==> src/rtl/uart_rx_stream_decoder.sv <==
// 8N1 UART receiver for the MCU UART0 TXD tap: strips ESC command pairs,
// drives DEBUG_TESTER_ENABLE / EOT and queues plain characters in a FIFO.
module uart_rx_stream_decoder #(
   parameter int unsigned BAUDDIV    = 16,
   parameter int unsigned FIFO_DEPTH = 8,
   parameter int unsigned FIFO_AW    = 3
) (
   input  logic               CLK,
   input  logic               RST,
   input  logic               RXD,
   output logic [7:0]         RX_DATA,
   output logic               RX_VALID,
   input  logic               RX_READY,
   output logic [FIFO_AW:0]   FIFO_LEVEL,
   output logic               DEBUG_TESTER_ENABLE,
   output logic               EOT,
   output logic               FRAME_ERR,
   output logic               OVERRUN,
   output logic               CMD_ERR
);

   localparam logic [15:0] CNT_HALF   = 16'(BAUDDIV / 2 - 1);
   localparam logic [15:0] CNT_FULL   = 16'(BAUDDIV - 1);
   localparam logic [7:0]  CH_ESC     = 8'h1B;
   localparam logic [7:0]  CH_EOT     = 8'h04;
   localparam logic [7:0]  CH_DTE_ON  = 8'h11;
   localparam logic [7:0]  CH_DTE_OFF = 8'h12;

   typedef enum logic [2:0] {ST_IDLE, ST_START, ST_DATA, ST_STOP, ST_BREAK} rx_state_t;
   typedef enum logic {CMD_NORMAL, CMD_ESC} cmd_state_t;
   typedef logic [FIFO_AW:0] ptr_t;

   logic       rxd_meta;
   logic       rxd_s;
   rx_state_t  rx_state;
   logic [15:0] cnt;
   logic [2:0] bit_idx;
   logic [7:0] rx_byte;
   logic       byte_done;
   cmd_state_t cmd_state;

   logic [7:0] mem [FIFO_DEPTH];
   ptr_t       wr_ptr;
   ptr_t       rd_ptr;
   ptr_t       wr_next;
   ptr_t       rd_next;
   ptr_t       level_next;
   logic       push;
   logic       full;
   logic       do_push;
   logic       do_pop;
   logic       overrun_now;
   logic [7:0] head_next;

   // Synchroniser idles high so reset never looks like a start edge
   always_ff @(posedge CLK or posedge RST) begin
      if (RST) begin
         rxd_meta <= 1'b1;
         rxd_s    <= 1'b1;
      end else begin
         rxd_meta <= RXD;
         rxd_s    <= rxd_meta;
      end
   end

   always_ff @(posedge CLK or posedge RST) begin
      if (RST) begin
         rx_state  <= ST_IDLE;
         cnt       <= '0;
         bit_idx   <= '0;
         rx_byte   <= '0;
         byte_done <= 1'b0;
         FRAME_ERR <= 1'b0;
      end else begin
         byte_done <= 1'b0;
         FRAME_ERR <= 1'b0;
         case (rx_state)
            ST_IDLE: begin
               if (!rxd_s) begin
                  cnt      <= CNT_HALF;
                  rx_state <= ST_START;
               end
            end
            ST_START: begin
               if (cnt == '0) begin
                  if (rxd_s) begin
                     rx_state <= ST_IDLE;
                  end else begin
                     cnt      <= CNT_FULL;
                     bit_idx  <= '0;
                     rx_state <= ST_DATA;
                  end
               end else begin
                  cnt <= cnt - 16'd1;
               end
            end
            ST_DATA: begin
               if (cnt == '0) begin
                  rx_byte[bit_idx] <= rxd_s;
                  cnt              <= CNT_FULL;
                  if (bit_idx == 3'd7) rx_state <= ST_STOP;
                  else                 bit_idx  <= bit_idx + 3'd1;
               end else begin
                  cnt <= cnt - 16'd1;
               end
            end
            ST_STOP: begin
               if (cnt == '0) begin
                  if (rxd_s) begin
                     byte_done <= 1'b1;
                     rx_state  <= ST_IDLE;
                  end else begin
                     FRAME_ERR <= 1'b1;
                     rx_state  <= ST_BREAK;
                  end
               end else begin
                  cnt <= cnt - 16'd1;
               end
            end
            ST_BREAK: begin
               if (rxd_s) rx_state <= ST_IDLE;
            end
            default: rx_state <= ST_IDLE;
         endcase
      end
   end

   always_ff @(posedge CLK or posedge RST) begin
      if (RST) begin
         cmd_state           <= CMD_NORMAL;
         DEBUG_TESTER_ENABLE <= 1'b0;
         EOT                 <= 1'b0;
         CMD_ERR             <= 1'b0;
      end else begin
         EOT     <= 1'b0;
         CMD_ERR <= 1'b0;
         if (FRAME_ERR) begin
            cmd_state <= CMD_NORMAL;
         end else if (byte_done) begin
            case (cmd_state)
               CMD_NORMAL: begin
                  if (rx_byte == CH_ESC)      cmd_state <= CMD_ESC;
                  else if (rx_byte == CH_EOT) EOT       <= 1'b1;
               end
               CMD_ESC: begin
                  if (rx_byte != CH_ESC) cmd_state <= CMD_NORMAL;
                  if (rx_byte == CH_DTE_ON)       DEBUG_TESTER_ENABLE <= 1'b1;
                  else if (rx_byte == CH_DTE_OFF) DEBUG_TESTER_ENABLE <= 1'b0;
                  else if (rx_byte != CH_ESC)     CMD_ERR             <= 1'b1;
               end
               default: cmd_state <= CMD_NORMAL;
            endcase
         end
      end
   end

   assign push = byte_done && (cmd_state == CMD_NORMAL) && (rx_byte != CH_ESC);
   assign full = (wr_ptr[FIFO_AW] != rd_ptr[FIFO_AW]) &&
                 (wr_ptr[FIFO_AW-1:0] == rd_ptr[FIFO_AW-1:0]);

   // RX_DATA is registered, so the head after this edge is computed here,
   // bypassing the incoming byte when it lands in the new head slot.
   always_comb begin
      do_pop      = RX_VALID && RX_READY;
      do_push     = push && (!full || do_pop);
      overrun_now = push && full && !do_pop;
      wr_next     = wr_ptr + ptr_t'(do_push);
      rd_next     = rd_ptr + ptr_t'(do_pop);
      level_next  = wr_next - rd_next;
      head_next   = RX_DATA;
      if (level_next != '0) begin
         if (do_push && (wr_ptr[FIFO_AW-1:0] == rd_next[FIFO_AW-1:0]))
            head_next = rx_byte;
         else
            head_next = mem[rd_next[FIFO_AW-1:0]];
      end
   end

   always_ff @(posedge CLK) begin
      if (do_push) mem[wr_ptr[FIFO_AW-1:0]] <= rx_byte;
   end

   always_ff @(posedge CLK or posedge RST) begin
      if (RST) begin
         wr_ptr     <= '0;
         rd_ptr     <= '0;
         FIFO_LEVEL <= '0;
         RX_VALID   <= 1'b0;
         RX_DATA    <= '0;
         OVERRUN    <= 1'b0;
      end else begin
         wr_ptr     <= wr_next;
         rd_ptr     <= rd_next;
         FIFO_LEVEL <= level_next;
         RX_VALID   <= (level_next != '0);
         RX_DATA    <= head_next;
         OVERRUN    <= overrun_now;
      end
   end

endmodule

==> config.mk <==
export PLATFORM = asap7
export DESIGN_NAME = uart_rx_stream_decoder
export DESIGN_NICKNAME = d
export VERILOG_FILES = /design/src/rtl/uart_rx_stream_decoder.sv
export SDC_FILE = /design/constraint.sdc
export NUM_CORES = 1
export LEC_CHECK = 0
export BUFFER_PORTS_ARGS = -buffer_cell BUFx2_ASAP7_75t_R
export CORE_UTILIZATION = 45
export CORNER = TC
export DETAILED_ROUTE_END_ITERATION = 8
export PLACE_DENSITY = 0.66
export SYNTH_ARGS = -nofsm -noshare
export SYNTH_HDL_FRONTEND = slang
export SYNTH_SLANG_ARGS = --single-unit
==> constraint.sdc <==
# times in ps, capacitances in fF
create_clock -name CLK -period 690 [get_ports CLK]
set_clock_uncertainty 15 [all_clocks]
set_input_delay 103.5 -clock CLK [delete_from_list [all_inputs] [get_ports CLK]]
set_output_delay 103.5 -clock CLK [all_outputs]
set_load 1 [all_outputs]
* Word level (Yosys, flattened, before mapping)
Memories as Yosys holds them, arrays and structs flattened. A register that Yosys moved wholly into a read port is not among the register bits.
Cells that the tools add are included.
** Storage, ports and cells
- Memory bits (writable) :: 64
- Memories :: 1
- Flip-flop bits (word level) :: 52
** Cells by class
- Muxes and demuxes :: 49
- Reductions and logical operators :: 23
- Bitwise operators :: 2
- Add/subtract/negate cells :: 5
- Equal/unequal tests :: 22
- Magnitude comparators :: 2
** Memory list
- mem :: words 8, bits a word 8, rd ports 1, clocked after memory_dff 1, write ports 1, RTL line 42 : logic [7:0] mem [FIFO_DEPTH];
** Operators by type and width (number)
- 16-bit 2-to-1 mux :: 5
- 16-bit case mux with 4 select lines :: 1
- 3-bit 2-to-1 mux :: 11
- 1-bit 2-to-1 mux :: 26
- 8-bit by 5-bit equality test with 1-bit output, second input constant :: 3
- 2-bit inequality test, second input constant :: 9
- 16-bit logical NOT :: 1
- 16-bit by 1-bit subtractor with 16-bit output, second input constant :: 1
- 3-bit case mux with 5 select lines :: 1
- 4-bit by 1-bit adder with 4-bit output :: 2
- 8-bit bitwise mux :: 1
- 8-bit by 3-bit equality test with 1-bit output, second input constant :: 1
- 1-bit logical AND :: 8
- 8-bit by 5-bit inequality test with 1-bit output, second input constant :: 1
- 4-bit AND reduction :: 2
- 4-bit nonzero test :: 2
- 3-bit by 2-bit equality test with 1-bit output, second input constant :: 2
- 3-bit equality test, second input constant :: 2
- 3-bit case mux with 2 select lines :: 1
- 6-bit AND reduction :: 1
- 2-bit nonzero test :: 3
- 5-bit AND reduction :: 1
- 3-bit by 4-bit less-than comparator with 1-bit output, second input constant :: 1
- 4-bit subtractor :: 1
- other kinds (14) :: 16

* Logic depth before layout (Yosys ltp)
Gate-level depths: netlist of run 1.
- Depth in word-level cells :: 8
- Gate-level depth with buffers :: 14

* Least setup slack after synthesis of run 1
OpenSTA, ideal clock, no wires.
- Path kind :: input port to flip-flop
- From :: input port RX_READY
- To :: register RX_DATA[0], read port of mem
- Setup slack :: 180.1 ps
- Path buffers :: 2
- Cell stages on the path :: 13
- Arrival time :: 476.1 ps
- Data required time :: 656.2 ps
- Cells stage by stage :: INVx1 OR4x1 BUFx2 NAND2x1 BUFx2 INVx1 FAx1 INVx1 FAx1 XNOR2x2 XNOR2x2 NAND2x2 AO21x2
** RTL lines
- from (decl) :: RTL line 13 : input logic RX_READY,
- 1-bit logical AND (*) :: RTL line 164 : do_pop = RX_VALID && RX_READY;
- 4-bit by 1-bit adder with 4-bit output (*) :: RTL line 168 : rd_next = rd_ptr + ptr_t'(do_pop);
- named net rd_next[1] :: RTL line 46 : ptr_t rd_next;
- 4-bit subtractor :: RTL line 169 : level_next = wr_next - rd_next;
- 4-bit nonzero test :: RTL line 171 : if (level_next != '0) begin
- to (decl) :: RTL line 11 : output logic [7:0] RX_DATA,
Mark *: on every way through the listed nets, which the timed path passes. The rest lies on a longest branch.
A chain may end at the register's enable or synchronous reset.

* Worst setup path in the final report of run 1
- From :: register rx_byte[7]
- To :: register RX_DATA[5], read port of mem
** Between the ends
- Longest elaborated chain between the ends :: 6
** Ends and longest elaborated chain
- from (decl) :: RTL line 38 : logic [7:0] rx_byte;
- from (signal, indexed assignment) :: RTL line 99 : rx_byte[bit_idx] <= rxd_s;
- 8-bit by 5-bit inequality test with 1-bit output :: RTL line 157 : assign push = byte_done && (cmd_state == CMD_NORMAL) && (rx_byte != CH_ESC);
- 1-bit logical AND :: RTL line 157
- 1-bit logical AND :: RTL line 165 : do_push = push && (!full || do_pop);
- 4-bit by 1-bit adder with 4-bit output :: RTL line 167 : wr_next = wr_ptr + ptr_t'(do_push);
- named net wr_next[1] :: RTL line 45 : ptr_t wr_next;
- 4-bit subtractor :: RTL line 169
- 4-bit nonzero test :: RTL line 171
The timed path passes the listed nets, and every way through them passes these cells.

==> results.ini, run 1 <==
[timing]
max_slew_margin=0.400
final_hold_viol_count=0
max_slew.worst_pin.slew_ps=192
rsz0062_at_grt=false
max_freq_mhz=1750
tns_ps=0
fin_crit_ps=572
drv_slew=0
setup_viol=0
post-route-period-util=0.828

[finish]
area_growth_pct=10.5
final_area_um2=106
seqCellArea_um2=41.4
nets=780
layout-drive-gt1-share=0.249
antenna-diode-count=0
finalNonFillerCells=893
num-fill-cells=1003
multi_input_area_um2=48.1

[die]
rows=53
die_area_um2=276
start_util=0.461
core-area_um2=209
die_w_um=16.6
die_h_um=16.6
num_io_pins=22

[route]
vias=6530
ant_nets=0
drt-initial-drc-count=137
via_per_inst=7.31
dr.pass1.iters=4
route.detailed.drc=0
finalWirelength_um=1960
wl_per_cell_um=2.19

[setup_path]
critPathMostFrequentCell=XNOR2x2
crit_chain=AND3x1, AND5x2, AOI211x1, BUFx3, AND2x2, XNOR2x2, INVx1, FAx1, INVx1, FAx1, XNOR2x2, XNOR2x2, NAND2x2, AO21x2
crit_arrival_ps=621
critPathMaxStageDelay_ps=101
crit_required_ps=740
crit_path_start_kind=register
endpoint_kind=register
criticalPathCategory=reg -> reg
cp_max_fo=12
critPathSlowestCell=DFFASRHQNx1

[synth]
ys_seq_area_frac=0.431
synth_area_leaders=DFFASRHQNx1, DFFHQNx1, NAND2x1
yosysTopAreaCell=DFFASRHQNx1
yosysMostFrequentCell=INVx1
synth_cell_types=41
syn_area_um2=96.1
async_reset_ff_frac=0.484
synthDominantCellAreaShare=0.237
synth-main-ff-cell=DFFHQNx1
synth.avg_cell_area_um2=0.136
ys_warn_count=1
ys_ff_latch=124
synthCells=707
synth_commonest_cells=INVx1, NAND2x1, AND3x1

[clocking]
numCtsBuffers=17
ctsHoldBuffers=0
clock_path_buffers=2
cts_resized=0
clock-sinks=124
htree_num_levels=4
post-cts-setup-buffer-count=0
root_buffer=BUFx4
clk_latency_ps=85
clk_pin_slew_ps=15
cts_tree=built

[place]
postPlaceCellArea_um2=101
place_hpwl_um=1430
gp_congestion=0.611
place_inst=861
portBuffers=21

[global_route]
grt_max_degree=61
grt_usage=0.0867
grt_pass1_vias=5790
grt_pass1_wl_um=3050
grt_overflow_total=0

[pwr]
leakagePower_nw=89.3
p_per_area_nw_per_um2=8320
irDropWorstVdd_uv=2590

[job]
cap_violations=0

[run_status]
status=complete, no violations

[hold_path]
hold_class=in -> reg

[per-layer routing]
layer / track usage / vias up / wire, µm
M7: 0 / - / 0
M6: 0 / 0 / 0
M5: 0.0192 / 0 / 27
M4: 0.0227 / 38 / 140
M3: 0.190 / 308 / 1070
M2: 0.187 / 3727 / 720
M1: - / 2457 / -
[critical path, delay by kind of cell (launching register included)]
family / cells / cell delay (ps)
xor+xnor: 3 / 116
compound gates: 2 / 40
fa+ha+maj: 2 / 50
simple gates: 4 / 163
flops: 1 / 101
buf+inv: 3 / 64
[cells by family after synthesis]
family	Yosys count	share of synthesized area
buf+inv	116	0.0684
simple gates	257	0.246
fa+ha+maj	2	0.00425
xor+xnor	17	0.0288
other cells	1	0.000455
flops	124	0.431
compound gates	190	0.222
[registers in the layout, summed over array words and instances, names as in the netlist, 4 cells and up]
name and count:
mem 64, cnt 16, RX_DATA 8, rx_byte 8
FIFO_LEVEL 4, rd_ptr 4, wr_ptr 4
[power by group]
| part | total (mW) | internal [mW] | switching [mW] |
|---|---|---|---|
| registers | 0.291 | 0.252 | 0.0385 |
| clock network | 0.232 | 0.136 | 0.0961 |
| logic | 0.361 | 0.168 | 0.193 |
[layout by cell type (no fill, tap or decap), types with 14 or more instances in the layout]
master,netlist,routed
DFFASRHQNx1,60,60
AOI211x1,14,14
AOI21x1,34,34
AO21x1,42,42
DFFHQNx1,64,64
INVx1,76,75
AND2x2,34,34
BUFx2,31,22
OAI21x1,24,24
NAND2x1,69,69
BUFx10,0,19
TIEHIx1,1,60
AND3x1,67,67
OA21x2,56,56
NOR2x1,20,20
OR3x1,20,20
[path summary, 6_finish.rpt]
path                             from         end  slack, ps  cells after the start
setup / recovery           rx_byte[7]  RX_DATA[5]        118                     14
hold / removal                    RXD    rxd_meta          5                      1
setup reg to reg           rx_byte[7]  RX_DATA[5]        118                     14
hold reg to reg              rxd_meta       rxd_s         32                      1
max in group asynchronous         RST       rxd_s        514                      3
min in group asynchronous         RST   rd_ptr[3]         53                      3
[final cells by class]
type                            instances  share of cell area
Multi-Input combinational cell        466               0.453
Sequential cell                       124               0.390
Clock buffer                           23              0.0409
Inverter                               77              0.0320
Tap cell                              106              0.0291
Tie cell                               60              0.0247
Timing Repair Buffer                   28              0.0202
Clock inverter                          9              0.0104
[stage by stage]
stage	hold slack, ps	power [mW]	util	setup WS (ps)
final	5.49	0.883	0.509	118
after global routing	0.132	0.911	0.509	103
after CTS	3.17	0.885	0.509	121
after detailed placement	32.9	0.655	0.483	126
after global placement	32.4	0.651	0.483	134
after floorplan	31.6	0.603	-	180
No activity file was read; power rests on OpenSTA's default activity.
==> run 2, diff against run 1 <==
Clock period 690 ps to 550 ps, I/O delays scaled along.
==> results.ini, run 2 (synthesized netlist as in run 1, its figures left out) <==
[clocking]
root_buffer=BUFx4
htree_num_levels=4  ; unchanged
clock_path_buffers=2  ; unchanged
numCtsBuffers=17  ; unchanged
clk_latency_ps=85  ; about the same
clock-sinks=124  ; unchanged
clk_pin_slew_ps=14  ; about the same
cts_tree=built

[timing]
fin_crit_ps=501  ; -70.2 ps
post-route-period-util=0.911  ; +0.0832
max_freq_mhz=1990  ; +14%
max_slew.worst_pin.slew_ps=191  ; -1.21 ps
drv_slew=0  ; unchanged
tns_ps=0  ; unchanged
rsz0062_at_grt=false
max_slew_margin=0.404  ; +0.00378
fin_ws_ps=48.7  ; -69.8 ps
setup_viol=0  ; unchanged
final_hold_viol_count=0  ; unchanged
whs_ps=19.0  ; +13.5 ps

[setup_path]
critPathMaxStageDelay_ps=78  ; -24 ps
crit_arrival_ps=550  ; -71 ps
path_delay_family=XOR/XNOR gates
critPathSlowestCell=DFFASRHQNx1
critPathMostFrequentCell=XNOR2x2
criticalPathCategory=reg -> reg
crit_buf_inv=2  ; -1
cp_max_fo=11  ; -1
endpoint_kind=register
crit_chain=XNOR2x2, OA21x2, AOI211x1, BUFx3, XNOR2x2, NOR2x1, FAx1, INVx1, FAx1, XNOR2x2, XNOR2x2, NAND2x2, AO21x2
crit_path_start_kind=register
r2r_setup_slack_ps=49  ; -70 ps
crit_required_ps=599  ; -141 ps

[global_route]
grt_pass1_wl_um=3010  ; -1.2%
grt_usage=0.0854  ; -0.00127
grt_max_degree=44  ; -28%
grt_overflow_total=0  ; unchanged
grt_pass1_vias=5945  ; +2.7%

[finish]
final_cell_mix=INVx1, NAND2x1, AND3x1, DFFHQNx1
antenna-diode-count=0  ; unchanged
nets=796  ; +2.1%
num-fill-cells=1048  ; +4.5%
layout_commonest_cell=INVx1
area_growth_pct=11.5
utilization=0.514  ; +0.00461
largest_reg_flops=64  ; unchanged
finalNonFillerCells=909  ; +1.8%
layout-drive-gt1-share=0.264  ; +0.0150
final_area_um2=107  ; +0.91%

[route]
vias=6498  ; -0.49%
dr.pass1.iters=2  ; -2
finalWirelength_um=1930  ; -1.1%
route.detailed.drc=0  ; unchanged
ant_nets=0  ; unchanged
wl_per_cell_um=2.13  ; -2.9%
via_per_inst=7.15  ; -2.2%
drt-initial-drc-count=137  ; unchanged

[die]
num_io_pins=22  ; unchanged
start_util=0.461  ; unchanged
die_area_um2=276  ; unchanged
rows=53  ; unchanged
core-area_um2=209  ; unchanged
die_w_um=16.6  ; unchanged
die_h_um=16.6  ; unchanged

[pwr]
leakagePower_nw=91.6  ; +2.6%
total_power_mw=1.11  ; +25%
p_per_area_nw_per_um2=10300  ; +24%
irDropWorstVdd_uv=3440  ; +33%

[place]
portBuffers=21  ; unchanged
postPlaceCellArea_um2=102  ; +1.2%
place_inst=875  ; +1.6%
place_hpwl_um=1400  ; -2.0%
dp_worst_setup_slack_ps=28.5  ; -97.2 ps
gp_congestion=0.555  ; -9.1%

[hold_path]
hold_class=in -> reg

[run_status]
status=complete, no violations

[job]
cap_violations=0  ; unchanged

-- run 2: cell types whose count changed in the layout (fill, tap and decap cells not counted), sizes merged --
cell / change
BUF: +17
CKINVDC: -1
-- run 2: tightest hold or removal path, cell delays in order --
cell and delay [ps]:
BUFx2 15, BUFx2 17, BUFx2 17
-- run 2: metal layers --
metal  vias up  wire length, µm  track usage
M1        2488                -            -
M7           -                0            0
M6           0                0            0
M2        3647              715        0.184
M3         316             1020        0.182
M5           0               55       0.0243
M4          47              141       0.0246
-- run 2: worst paths after layout --
kind	start	end	cells after the start
worst min-delay path	RXD	rxd_meta	3
worst max register to register	rd_ptr[0]	RX_DATA[5]	13
min in group asynchronous	RST	FIFO_LEVEL[0]	2
worst max-delay path	rd_ptr[0]	RX_DATA[5]	13
max in group asynchronous	RST	cnt[8]	3
worst min register to register	rxd_meta	rxd_s	1
-- run 2: final cells by class --
| type | count | area (µm²) | area share |
|---|---|---|---|
| multi-input combinational | 466 | 48.1 | 0.449 |
| sequential | 124 | 41.4 | 0.386 |
| clock buffer | 24 | 4.37 | 0.0408 |
| timing repair buffer | 44 | 3.51 | 0.0328 |
| inverter | 77 | 3.40 | 0.0317 |
| tap | 106 | 3.09 | 0.0288 |
| tie | 60 | 2.62 | 0.0245 |
| clock inverter | 8 | 0.671 | 0.00626 |
-- run 2: report_power, final --
group          internal (mW)  switching, mW  leakage (nW)
clock network          0.167          0.114          7.16
logic                  0.216          0.253          60.9
registers              0.317         0.0414          23.6
-- run 2: repair_timing --
| action | 4_1_cts | 5_1_grt |
|---|---|---|
| setup buffers | 0 | 0 |
| resized for setup | 0 | 0 |
| endpoints found under the hold margin | 1 | 0 |
| endpoints found under the setup margin | 0 | 0 |
| hold buffers | 2 | 0 |
